`src/rtl/pipeline_ctrl_if.sv`:
```
// Handshake bundle between the pipeline stages and the stall/flush controller.
// master drives the requests; slave (the controller) returns stall/flush/redirect.
interface pipeline_ctrl_if;
   logic        stallreq_from_id;
   logic        stallreq_from_ex;
   logic [5:0]  ex_cycles;
   logic [31:0] excepttype_i;
   logic [31:0] epc_i;
   logic [5:0]  stall;
   logic        flush;
   logic [31:0] new_pc;
   logic        busy;

   modport master (
      output stallreq_from_id,
      output stallreq_from_ex,
      output ex_cycles,
      output excepttype_i,
      output epc_i,
      input  stall,
      input  flush,
      input  new_pc,
      input  busy
   );

   modport slave (
      input  stallreq_from_id,
      input  stallreq_from_ex,
      input  ex_cycles,
      input  excepttype_i,
      input  epc_i,
      output stall,
      output flush,
      output new_pc,
      output busy
   );
endinterface

```
`src/rtl/pipeline_ctrl.sv`:
```
// Pipeline stall/flush controller with multi-cycle EX hold.
// Define CTRL_STALL_STATS_EN to add the saturating stall_cnt output.
module pipeline_ctrl (
   input  logic            clk,
   input  logic            rst,
`ifdef CTRL_STALL_STATS_EN
   output logic [15:0]     stall_cnt,
`endif
   pipeline_ctrl_if.slave  bus
);

   typedef enum logic {RUN, EX_WAIT} state_t;

   localparam logic [5:0]  STALL_NONE = 6'b000000;
   localparam logic [5:0]  STALL_EX   = 6'b001111;
   localparam logic [5:0]  STALL_ID   = 6'b000111;
   localparam logic [31:0] EXC_ERET   = 32'h0000000E;
   localparam logic [31:0] EXC_VEC    = 32'h00000020;

   state_t      r_state;
   state_t      w_state_nx;
   logic [5:0]  r_cnt;
   logic [5:0]  w_cnt_nx;
   logic [5:0]  w_n;
   logic [5:0]  w_stall;
   logic        w_flush;
   logic [31:0] w_new_pc;

   assign w_n = (bus.ex_cycles == 6'd0) ? 6'd1 : bus.ex_cycles;

   always_ff @(posedge clk) begin
      if (rst) begin
         r_state <= RUN;
         r_cnt   <= 6'd0;
      end else begin
         r_state <= w_state_nx;
         r_cnt   <= w_cnt_nx;
      end
   end

   always_comb begin
      w_state_nx = r_state;
      w_cnt_nx   = r_cnt;
      w_stall    = STALL_NONE;
      w_flush    = 1'b0;
      w_new_pc   = 32'h0;
      if (rst) begin
         w_state_nx = RUN;
         w_cnt_nx   = 6'd0;
      end else if (bus.excepttype_i != 32'h0) begin
         w_flush    = 1'b1;
         w_new_pc   = (bus.excepttype_i == EXC_ERET) ? bus.epc_i : EXC_VEC;
         w_state_nx = RUN;
         w_cnt_nx   = 6'd0;
      end else if (r_state == EX_WAIT) begin
         // requests are ignored here; hold until the counted cycles run out
         w_stall = STALL_EX;
         if (r_cnt <= 6'd1) begin
            w_state_nx = RUN;
            w_cnt_nx   = 6'd0;
         end else begin
            w_cnt_nx = r_cnt - 6'd1;
         end
      end else if (bus.stallreq_from_ex) begin
         w_stall = STALL_EX;
         if (w_n > 6'd1) begin
            w_state_nx = EX_WAIT;
            w_cnt_nx   = w_n - 6'd1;
         end
      end else if (bus.stallreq_from_id) begin
         w_stall = STALL_ID;
      end
   end

   assign bus.stall  = w_stall;
   assign bus.flush  = w_flush;
   assign bus.new_pc = w_new_pc;
   assign bus.busy   = !rst && (r_state != RUN);

`ifdef CTRL_STALL_STATS_EN
   logic [15:0] r_stall_cnt;

   always_ff @(posedge clk) begin
      if (rst)
         r_stall_cnt <= 16'd0;
      else if ((w_stall != STALL_NONE) && (r_stall_cnt != 16'hFFFF))
         r_stall_cnt <= r_stall_cnt + 16'd1;
   end

   assign stall_cnt = r_stall_cnt;
`endif

endmodule

```
`src/flat_wrapper.sv`:
```
// flat-port wrapper written by rule: the top's interface ports become plain ports
module pipeline_ctrl_flat 
  (clk, rst, bus_stallreq_from_id, bus_stallreq_from_ex, bus_ex_cycles, bus_excepttype_i, bus_epc_i, bus_stall, bus_flush, bus_new_pc, bus_busy);
  pipeline_ctrl_if bus_i ();
  input  logic clk;
  input  logic rst;
  input wire logic [$bits(bus_i.stallreq_from_id)-1:0] bus_stallreq_from_id;
  input wire logic [$bits(bus_i.stallreq_from_ex)-1:0] bus_stallreq_from_ex;
  input wire logic [$bits(bus_i.ex_cycles)-1:0] bus_ex_cycles;
  input wire logic [$bits(bus_i.excepttype_i)-1:0] bus_excepttype_i;
  input wire logic [$bits(bus_i.epc_i)-1:0] bus_epc_i;
  output wire logic [$bits(bus_i.stall)-1:0] bus_stall;
  output wire logic [$bits(bus_i.flush)-1:0] bus_flush;
  output wire logic [$bits(bus_i.new_pc)-1:0] bus_new_pc;
  output wire logic [$bits(bus_i.busy)-1:0] bus_busy;
  assign bus_i.stallreq_from_id = bus_stallreq_from_id;
  assign bus_i.stallreq_from_ex = bus_stallreq_from_ex;
  assign bus_i.ex_cycles = bus_ex_cycles;
  assign bus_i.excepttype_i = bus_excepttype_i;
  assign bus_i.epc_i = bus_epc_i;
  assign bus_stall = bus_i.stall;
  assign bus_flush = bus_i.flush;
  assign bus_new_pc = bus_i.new_pc;
  assign bus_busy = bus_i.busy;
  pipeline_ctrl u_core (.clk(clk), .rst(rst), .bus(bus_i));
endmodule
```
`config.mk`:
```
export PLATFORM = asap7
export DESIGN_NAME = pipeline_ctrl_flat
export DESIGN_NICKNAME = d
export VERILOG_FILES = /design/src/rtl/pipeline_ctrl_if.sv /design/src/rtl/pipeline_ctrl.sv /design/src/flat_wrapper.sv
export SDC_FILE = /design/constraint.sdc
export NUM_CORES = 1
export LEC_CHECK = 0
export BUFFER_PORTS_ARGS = -buffer_cell BUFx2_ASAP7_75t_R
export CAP_MARGIN = 0
export CORE_ASPECT_RATIO = 2
export CORE_UTILIZATION = 36
export CORNER = BC
export DETAILED_ROUTE_END_ITERATION = 10
export PLACE_DENSITY = 0.73
export SYNTH_ARGS = -nofsm -noshare
export SYNTH_HDL_FRONTEND = slang
export SYNTH_SLANG_ARGS = --single-unit
```
`constraint.sdc`:
```
# times in ps, capacitances in fF
create_clock -name clk -period 200 [get_ports clk]
set_clock_uncertainty 5 [all_clocks]
set_input_delay 20 -clock clk [delete_from_list [all_inputs] [get_ports clk]]
set_output_delay 20 -clock clk [all_outputs]
set_load 3 [all_outputs]
```
Word level (Yosys, flattened, before mapping)
Index checks and enable logic that the tools add are counted.
{ "classes": {"add_sub_neg": 2, "multipliers": 0, "div": 0, "order_cmp": 2, "n_eq_ne": 1, "n_shift": 0, "n_mux": 19, "bitwise": 0, "reduce_logical": 8} }
{ "op_table": {"columns": ["cell", "count"], "rows": [
  ["two-way mux 32 bit", 3],
  ["two-way mux 6 bit", 9],
  ["equality test 32 x 4 -> 1 bit (second input constant)", 1],
  ["nonzero test 32 bit", 1],
  ["subtractor 6 x 1 -> 6 bit (second input constant)", 2],
  ["greater-than comparator 6 x 1 -> 1 bit (second input constant)", 1],
  ["<= comparator 6 x 1 -> 1 bit (second input constant)", 1],
  ["zero test 6 bit", 1],
  ["two-way mux 1 bit", 6],
  ["nonzero test 2 bit", 2],
  ["two-way mux 3 bit", 1],
  ["AND reduction 2 bit", 1],
  ["OR reduction 2 bit", 1],
  ["logical AND 1 bit", 1],
  ["zero test 1 bit", 1]
]} }
{ "word_totals": {"reg_bits": 7, "latch_bits": 0, "ram_bits": 0, "mem_bits_ro": 0, "input_bits": 74, "out_inout_bits": 40, "elab_cells": 34, "memories": 0} }

Logic depth before layout (Yosys ltp)
Gate-level depths: netlist of the first run.
{ "logic_depth": {"word_depth": 6, "depth_mapped": 6} }

Worst setup path after synthesis of the first run
Ideal clock, no wire load.
{ "synth_path": {"path_kind": "input -> output", "from": "input bus_excepttype_i[14]", "to": "output bus_stall[1]", "arrival_ps": 180.5, "required_ps": 175.0, "path_slack_ps": -5.5, "path_stages": 6, "path_cell_list": "OR4x1 -> OR5x1 -> OR4x2 -> NOR3x1 -> AND2x2 -> BUFx2"} }
{ "synth_between": {"elab_chain_len": 3} }
{ "synth_lines": {"columns": ["element", "line", "source"], "rows": [
  ["from (decl)", "flat_wrapper.sv:10", "input wire logic [$bits(bus_i.excepttype_i)-1:0] bus_excepttype_i;"],
  ["nonzero test 32 bit", "pipeline_ctrl.sv:50", "end else if (bus.excepttype_i != 32'h0) begin"],
  ["two-way mux 6 bit", "pipeline_ctrl.sv:50", null],
  ["two-way mux 6 bit", "pipeline_ctrl.sv:47", "if (rst) begin"],
  ["to (decl)", "flat_wrapper.sv:12", "output wire logic [$bits(bus_i.stall)-1:0] bus_stall;"]
]} }
Every way passes these cells.

Worst setup path in the final report of the first run
{ "layout_path": {"from": "input bus_excepttype_i[14]", "to": "output bus_new_pc[6]"} }
{ "layout_between": {"elab_chain_len": 4, "word_cells_on_any_way": 5, "classes_between": "1 x eq/ne; 3 x mux; 1 x reduce/logical"} }
{ "layout_lines": {"columns": ["element", "line", "source"], "rows": [
  ["equality test 32 x 4 -> 1 bit", "pipeline_ctrl.sv:52", "w_new_pc = (bus.excepttype_i == EXC_ERET) ? bus.epc_i : EXC_VEC;"],
  ["two-way mux 32 bit", "pipeline_ctrl.sv:52", null],
  ["two-way mux 32 bit (*)", "pipeline_ctrl.sv:50", null],
  ["two-way mux 32 bit (*)", "pipeline_ctrl.sv:47", null],
  ["to (decl)", "flat_wrapper.sv:14", "output wire logic [$bits(bus_i.new_pc)-1:0] bus_new_pc;"]
]} }
Every way passes the cells marked *; elsewhere a longest branch is shown, timed or not.

==> results of run 1 <==
worst min path at each step:
stage                                 start                      endpoint  slack, ps
6_report                   bus_ex_cycles[5]  u_core.r_cnt[5]$_SDFFE_PP0P_         18
5_1_grt                    bus_ex_cycles[5]  u_core.r_cnt[5]$_SDFFE_PP0P_         18
4_1_cts                    bus_ex_cycles[5]  u_core.r_cnt[5]$_SDFFE_PP0P_         19
3_5_place_dp   u_core.r_cnt[5]$_SDFFE_PP0P_  u_core.r_cnt[5]$_SDFFE_PP0P_         44
3_3_place_gp   u_core.r_cnt[5]$_SDFFE_PP0P_  u_core.r_cnt[5]$_SDFFE_PP0P_         45
2_1_floorplan                           rst  u_core.r_cnt[1]$_SDFFE_PP0P_         29
per-layer routing:
| layer | global-route usage | vias to the layer above | wire length (um) |
|---|---|---|---|
| M2 | 0.146 | 769 | 154 |
| M1 | - | 652 | - |
| M4 | 0.0549 | 41 | 85 |
| M6 | 0 | 0 | 0 |
| M3 | 0.143 | 143 | 205 |
| M7 | 0 | - | 0 |
| M5 | 0.0381 | 0 | 38 |
cell type report:
class                           count  area [sq um]
Tie cell                            2        0.0875
Multi-Input combinational cell     97          12.0
Fill cell                         219          13.8
Tap cell                           68          1.98
Inverter                            8         0.350
Sequential cell                     7          2.04
Clock buffer                        4         0.292
Timing Repair Buffer              119          11.5
critical path, cell delays in order:
cell and delay [ps]:
BUFx6f 9, OR4x1 25, OR5x1 26, OR4x2 37, NOR3x2 19, BUFx6f 20
AND2x4 15, BUFx6f 12
power by group:
| group | total (mW) | leakage, nW | internal, mW | switching, mW |
|---|---|---|---|---|
| Clock | 0.0454 | 0.174 | 0.0263 | 0.0191 |
| Combinational | 0.0600 | 21.7 | 0.0355 | 0.0245 |
| Sequential | 0.0530 | 1.16 | 0.0530 | 0.00000000000412 |
metrics by stage:
| stage | instances | cell area, sq um | util |
|---|---|---|---|
| 4_1_cts | 304 | 27.6 | 0.655 |
| 3_5_place_dp | 299 | 25.2 | 0.597 |
| 5_1_grt | 305 | 28.3 | 0.672 |
| 3_3_place_gp | 299 | 25.2 | 0.597 |
| 2_1_floorplan | 123 | 15.7 | - |
| 6_report | 305 | 28.3 | 0.672 |
synth_stat cells:
cell type / n
DFFHQNx1: 7
NOR3x1: 1
AO32x1: 4
AND2x4: 30
BUFx2: 6
NAND3x1: 1
OA21x2: 11
INVx1: 8
AO21x1: 2
NAND2x1: 5
NOR3x2: 1
BUFx12f: 3
AOI21x1: 1
AND3x1: 2
OAI21x1: 1
NOR2x1: 4
OR3x1: 5
OA211x2: 2
AND4x1: 2
TIELOx1: 1
AOI211x1: 3
OR5x1: 1
XNOR2x2: 4
AO22x1: 1
OR4x2: 2
AND5x1: 1
AND2x2: 5
OR4x1: 8
flip-flops by register name (all words and copies together), names as in the netlist:
name,flops
u_core.r_state,1
u_core.r_cnt,6
cells by family after synthesis:
logic type | count (synthesis) | share of synthesized area
and+or+nand+nor | 68 | 0.536
AOI/OAI and AO/OA | 25 | 0.186
buffers and inverters | 17 | 0.102
DFF | 7 | 0.132
xor gates and xnor gates | 4 | 0.0414
other | 1 | 0.00282
what timing repair did:
item | in CTS | in global routing
endpoints found under the setup margin | 37 | 37
gates resized for setup | 85 | 25
pin swaps | 7 | 20
gates cloned | 1 | 1
==> impl_metrics.prom, run 1 <==
# TYPE chip_impl_metric gauge
chip_impl_info{name="outcome",value="finished, violations left"} 1
chip_impl_info{name="failed_checks",value="negative setup slack"} 1
chip_impl_metric{name="slew_headroom",unit=""} 0.864
chip_impl_metric{name="cts-root-to-sink-buffers",unit=""} 2
chip_impl_metric{name="area.growth.synth_to_final",unit="%"} 82.6
chip_impl_metric{name="holdPathStages",unit=""} 3
chip_impl_metric{name="power_density_cells",unit="nW/um^2"} 5600
chip_impl_metric{name="dp.final_hpwl",unit="um"} 393
chip_impl_info{name="critical_path.endpoint_type",value="output port"} 1
chip_impl_metric{name="synth-seq-area-share",unit=""} 0.132
chip_impl_metric{name="power",unit="mW"} 0.158
chip_impl_metric{name="detailedRoute.firstIterationViolations",unit=""} 39
chip_impl_info{name="hold_class",value="in -> reg"} 1
chip_impl_metric{name="std_cell_rows",unit=""} 34
chip_impl_metric{name="cts.htree.levels",unit=""} 1
chip_impl_metric{name="tightest_slew",unit="ps"} 43.5
chip_impl_metric{name="detail-route-antenna-nets",unit=""} 0
chip_impl_metric{name="place_congestion",unit=""} 0.554
chip_impl_info{name="setup_crit_path_kind",value="in -> out"} 1
chip_impl_metric{name="globalRouteTotalUtil",unit=""} 0.0772
chip_impl_metric{name="pre_cts_slack",unit="ps"} -17.7
chip_impl_metric{name="ios",unit=""} 114
chip_impl_metric{name="post-route-drc-count",unit=""} 0
chip_impl_metric{name="fin_setup_tns",unit="ps"} -308
chip_impl_metric{name="viasPerCell",unit=""} 5.26
chip_impl_metric{name="fin_crit",unit="ps"} 211
chip_impl_metric{name="synth.distinct_cells",unit=""} 28
chip_impl_metric{name="placement.io_buffers",unit=""} 111
chip_impl_info{name="cts_tree",value="built"} 1
chip_impl_info{name="critical_path.endpoint",value="bus_new_pc[6]"} 1
chip_impl_metric{name="nets",unit=""} 312
chip_impl_metric{name="max_ir_drop_vdd",unit="V"} 0.00206
chip_impl_metric{name="die_height",unit="um"} 11.3
chip_impl_metric{name="post_synth_inst_count",unit=""} 122
chip_impl_metric{name="period_share",unit=""} 1.05
chip_impl_metric{name="max_freq",unit="MHz"} 4740
chip_impl_metric{name="regToRegSetupSlack",unit="ps"} 47
chip_impl_metric{name="dr_total_vias",unit=""} 1605
chip_impl_metric{name="timing_hold_violations_final",unit=""} 0
chip_impl_metric{name="synthesis.yosys.warnings",unit=""} 1
chip_impl_metric{name="synth.avg_cell_area",unit="sq um"} 0.127
chip_impl_metric{name="first_pass_iters",unit=""} 2
chip_impl_metric{name="layout-drive-gt1-share",unit=""} 0.755
chip_impl_info{name="unrepaired_setup_endpoints_after_global_routing",value="yes"} 1
chip_impl_metric{name="via_count_of_the_first_global_routing_pass",unit=""} 1672
chip_impl_metric{name="timing.reg2reg.worst_path_depth",unit=""} 4
chip_impl_metric{name="cts.reportedPaths.clkPinSlew",unit="ps"} 11
chip_impl_metric{name="post_route_wl",unit="um"} 483
chip_impl_metric{name="floorplan.die.width",unit="um"} 6.64
chip_impl_metric{name="setup_repair_bufs_after_cts",unit=""} 0
chip_impl_metric{name="n_antenna_cell",unit=""} 0
chip_impl_metric{name="whs",unit="ps"} 18.5
chip_impl_metric{name="synthesis.area",unit="sq um"} 15.5
chip_impl_metric{name="grt_max_degree",unit=""} 13
chip_impl_metric{name="grt_first_pass_wirelength",unit="um"} 747
chip_impl_metric{name="crit_required",unit="ps"} 175
chip_impl_info{name="reg2reg_to",value="u_core.r_cnt[2]$_SDFFE_PP0P_"} 1
chip_impl_metric{name="grt_overflow",unit=""} 0
chip_impl_metric{name="crit_fanout",unit=""} 7
chip_impl_metric{name="cts.sink_count",unit=""} 7
chip_impl_info{name="layout_common_cells",value="78 x BUFx2, 37 x BUFx6f, 31 x AND2x4"} 1
chip_impl_metric{name="setup_violations",unit=""} 35
chip_impl_info{name="dominant_cell_type_by_area_after_synthesis",value="AND2x4"} 1
chip_impl_metric{name="final.setup.worst_slack",unit="ps"} -10.8
chip_impl_metric{name="drv_cap",unit=""} 0
chip_impl_info{name="timing.critical_path.from",value="bus_excepttype_i[14]"} 1
chip_impl_info{name="timing.critical_path.from_type",value="primary input"} 1
chip_impl_metric{name="cts_made_buffers",unit=""} 3
chip_impl_metric{name="initial_utilization",unit=""} 0.368
chip_impl_metric{name="cp.arrival",unit="ps"} 186
chip_impl_metric{name="die_area",unit="sq um"} 74.9
chip_impl_info{name="rr_startpoint",value="u_core.r_cnt[3]$_SDFFE_PP0P_"} 1
chip_impl_metric{name="core-area",unit="sq um"} 42.1
chip_impl_metric{name="synth_seq_cells",unit=""} 7
chip_impl_info{name="clock-root-buffer",value="BUFx2"} 1
chip_impl_metric{name="cts_hold_buf",unit=""} 0
chip_impl_metric{name="netlist.area_leader.share",unit=""} 0.282
chip_impl_metric{name="wl_per_cell",unit="um"} 1.58
chip_impl_info{name="layout_commonest_cell",value="BUFx2"} 1
chip_impl_metric{name="clock_latency",unit="ps"} 27
chip_impl_metric{name="p_leak",unit="nW"} 23.1
chip_impl_info{name="post_synth_main_area_contributors",value="AND2x4 28%, DFFHQNx1 13%, OA21x2 7.2%, OR4x1 5.3%, BUFx12f 5.1%"} 1
chip_impl_metric{name="finalMaxSlewViolations",unit=""} 0
No activity file was read; power rests on OpenSTA's default activity.
==> run 2, diff against run 1 <==
Settings changed: CORE_UTILIZATION 36 to 39, PLACE_DENSITY 0.73 to 0.78.
==> run 2 against run 1 <==
  * The run still ends with negative setup slack unresolved
  * Fmax down 2.1%
  * Critical path depth unchanged
  * Clock power up 1%
  * Routed wire length up 18%
  * Count of clock-buffer cells in the layout unchanged
  * Total power up 1.3%
  * Cell count down 0.98%
  * First-iteration DRC count down 69%
  * Via count up 3.1%
  * Critical path type unchanged
==> impl_metrics.prom, run 2 (synthesis gave the netlist of run 1 again) <==
# TYPE chip_impl_metric gauge
chip_impl_metric{name="slew_headroom",unit=""} 0.867
chip_impl_metric{name="final.setup.worst_slack",unit="ps"} -15.3
chip_impl_info{name="timing.critical_path.from_type",value="primary input"} 1
chip_impl_metric{name="grt_max_degree",unit=""} 13
chip_impl_info{name="failed_checks",value="negative setup slack"} 1
chip_impl_metric{name="crit_fanout",unit=""} 8
chip_impl_metric{name="timing.reg2reg.worst_path_depth",unit=""} 4
chip_impl_info{name="layout_common_cells",value="78 x BUFx2, 40 x BUFx6f, 31 x AND2x4"} 1
chip_impl_metric{name="p_int",unit="mW"} 0.115
chip_impl_metric{name="clock_latency",unit="ps"} 27
chip_impl_metric{name="dr_total_vias",unit=""} 1654
chip_impl_metric{name="wl_per_cell",unit="um"} 1.89
chip_impl_metric{name="cp.arrival",unit="ps"} 190
chip_impl_info{name="unrepaired_setup_endpoints_after_global_routing",value="yes"} 1
chip_impl_info{name="reg2reg_to",value="u_core.r_cnt[0]$_SDFFE_PP0P_"} 1
chip_impl_metric{name="m3RoutedLength",unit="um"} 244
chip_impl_metric{name="layout-drive-gt1-share",unit=""} 0.756
chip_impl_metric{name="setup_violations",unit=""} 35
chip_impl_metric{name="place_congestion",unit=""} 0.559
chip_impl_metric{name="ios",unit=""} 114
chip_impl_metric{name="crit_required",unit="ps"} 175
chip_impl_metric{name="cts_made_buffers",unit=""} 3
chip_impl_metric{name="switching_share_of_total_power",unit=""} 0.281
chip_impl_metric{name="grt_overflow",unit=""} 0
chip_impl_metric{name="m4_wirelength",unit="um"} 120
chip_impl_metric{name="post_route_wl",unit="um"} 571
chip_impl_metric{name="floorplan.die.width",unit="um"} 6.46
chip_impl_info{name="top_flop_regs",value="u_core.r_cnt: 6 flops, u_core.r_state: 1 flops"} 1
chip_impl_info{name="critical_path.cell_chain",value="BUFx6f, OR4x1, OR4x1, OR4x2, NOR3x2, BUFx6f, AND2x4, BUFx6f"} 1
chip_impl_metric{name="via_count_of_the_first_global_routing_pass",unit=""} 1659
chip_impl_metric{name="first_pass_iters",unit=""} 2
chip_impl_metric{name="setup_repair_bufs_after_cts",unit=""} 0
chip_impl_metric{name="period_share",unit=""} 1.08
chip_impl_metric{name="placement.io_buffers",unit=""} 111
chip_impl_metric{name="whs",unit="ps"} 18.2
chip_impl_metric{name="register_share_of_total_power",unit=""} 0.330
chip_impl_metric{name="area.growth.synth_to_final",unit="%"} 83.5
chip_impl_metric{name="cts.reportedPaths.clkPinSlew",unit="ps"} 11
chip_impl_metric{name="drv_cap",unit=""} 0
chip_impl_metric{name="netSwitchingPower",unit="mW"} 0.0451
chip_impl_metric{name="p_leak",unit="nW"} 23.4
chip_impl_info{name="cts_tree",value="built"} 1
chip_impl_info{name="hold_ep",value="u_core.r_cnt[5]$_SDFFE_PP0P_"} 1
chip_impl_metric{name="dp.final_hpwl",unit="um"} 458
chip_impl_metric{name="max_ir_drop_vdd",unit="V"} 0.00193
chip_impl_metric{name="tightest_slew",unit="ps"} 42.4
chip_impl_info{name="outcome",value="finished, violations left"} 1
chip_impl_info{name="critical_path.endpoint_type",value="output port"} 1
chip_impl_metric{name="std_cell_rows",unit=""} 32
chip_impl_metric{name="filler_cell_count",unit=""} 157
chip_impl_metric{name="clockPowerShare",unit=""} 0.287
chip_impl_metric{name="fin_crit",unit="ps"} 215
chip_impl_metric{name="core-area",unit="sq um"} 38.3
chip_impl_metric{name="finalMaxSlewViolations",unit=""} 0
chip_impl_metric{name="grt_first_pass_wirelength",unit="um"} 869
chip_impl_metric{name="detailedRoute.firstIterationViolations",unit=""} 12
chip_impl_metric{name="cp_slowest_stage_delay",unit="ps"} 37
chip_impl_metric{name="power_density_cells",unit="nW/um^2"} 5640
chip_impl_metric{name="max_ffs_per_register",unit=""} 6
chip_impl_metric{name="cts-root-to-sink-buffers",unit=""} 2
chip_impl_metric{name="m2_length",unit="um"} 202
chip_impl_metric{name="post-route-drc-count",unit=""} 0
chip_impl_info{name="top_register",value="u_core.r_cnt"} 1
chip_impl_metric{name="cts.sink_count",unit=""} 7
chip_impl_metric{name="initial_utilization",unit=""} 0.405
chip_impl_metric{name="die_area",unit="sq um"} 70.5
chip_impl_info{name="timing.hold.worst.start",value="bus_ex_cycles[5]"} 1
chip_impl_info{name="clock-root-buffer",value="BUFx2"} 1
chip_impl_metric{name="holdPathStages",unit=""} 3
chip_impl_metric{name="cts.htree.levels",unit=""} 1
chip_impl_metric{name="regToRegSetupSlack",unit="ps"} 44
chip_impl_metric{name="globalRouteTotalUtil",unit=""} 0.0965
chip_impl_info{name="cp_common_cell",value="BUFx6f"} 1
chip_impl_info{name="hold_class",value="in -> reg"} 1
chip_impl_info{name="setup_crit_path_kind",value="in -> out"} 1
chip_impl_info{name="crit_slowest_cell",value="OR4x2"} 1
chip_impl_metric{name="detail-route-antenna-nets",unit=""} 0
chip_impl_metric{name="max_freq",unit="MHz"} 4640
chip_impl_metric{name="finalCoreUtilization",unit=""} 0.744
chip_impl_info{name="timing.critical_path.max_delay_family",value="simple AND/OR/NAND/NOR gates"} 1
chip_impl_metric{name="die_height",unit="um"} 10.9
chip_impl_info{name="rr_startpoint",value="u_core.r_cnt[3]$_SDFFE_PP0P_"} 1
chip_impl_metric{name="n_antenna_cell",unit=""} 0
chip_impl_metric{name="viasPerCell",unit=""} 5.48
chip_impl_metric{name="cp.buffers_inverters",unit=""} 3
chip_impl_metric{name="nets",unit=""} 313
chip_impl_info{name="layout_commonest_cell",value="BUFx2"} 1
chip_impl_metric{name="combinationalPowerShare",unit=""} 0.383
chip_impl_metric{name="timing_hold_violations_final",unit=""} 0
## run 2: area by class of cell
type,instances,area (sq um),share of cell area
Tie cell,2,0.0875,0.00308
Sequential cell,7,2.04,0.0718
Tap cell,64,1.87,0.0656
Multi-Input combinational cell,97,12.0,0.423
Clock buffer,4,0.292,0.0103
Inverter,8,0.350,0.0123
Timing Repair Buffer,120,11.8,0.414
## run 2: through the flow
step / cell area [sq um] / setup TNS (ps) / instances / power (mW) / setup WS, ps
2_1_floorplan: 15.7 / 0 / 123 / 0.0733 / 0.847
3_3_place_gp: 25.2 / -654 / 296 / 0.112 / -18.4
3_5_place_dp: 25.2 / -667 / 296 / 0.113 / -18.3
4_1_cts: 28.4 / -411 / 302 / 0.160 / -13.8
5_1_grt: 28.4 / -565 / 302 / 0.165 / -18.8
6_report: 28.4 / -434 / 302 / 0.160 / -15.3
## run 2: worst max-delay path by stage
stage	startpoint	to	slack (ps)	depth (start not counted)
after floorplan	bus_excepttype_i[14]	bus_stall[1]	0.8	6
after global placement	bus_excepttype_i[14]	bus_new_pc[30]	-18	8
after detailed placement	bus_excepttype_i[14]	bus_new_pc[30]	-18	8
after CTS	bus_excepttype_i[4]	bus_new_pc[18]	-14	8
after global routing	bus_excepttype_i[4]	bus_new_pc[16]	-19	8
final	bus_excepttype_i[4]	bus_new_pc[16]	-15	8
## run 2: repair_timing
item,4_1_cts,5_1_grt
resized for setup,114,0
setup endpoints to repair,37,36
hold buffers,0,0
pin swaps,34,6
gates cloned,2,0
hold endpoints to repair,0,0
## run 2: worst register-to-register path, delay by kind of cell (launching register included)
family | cells | stage delay, ps
AND/OR/NAND/NOR | 2 | 52
flip-flops | 1 | 50
AO/OA/AOI/OAI | 2 | 47
## run 2: metal layers
layer / global-route usage / part of all wire / vias up
M6: 0 / 0 / 0
M7: 0 / 0 / -
M5: 0.0108 / 0.0070 / 0
M3: 0.185 / 0.43 / 143
M4: 0.0718 / 0.21 / 9
M2: 0.207 / 0.35 / 848
M1: - / - / 654
## run 2: power by group through the flow
stage / Sequential [mW] / Clock (mW) / Combinational (mW)
6_report: 0.0529 / 0.0460 / 0.0614
5_1_grt: 0.0529 / 0.0485 / 0.0634
4_1_cts: 0.0529 / 0.0464 / 0.0606
3_5_place_dp: 0.0545 / 0 / 0.0584
3_3_place_gp: 0.0545 / 0 / 0.0577
2_1_floorplan: 0.0545 / 0 / 0.0188
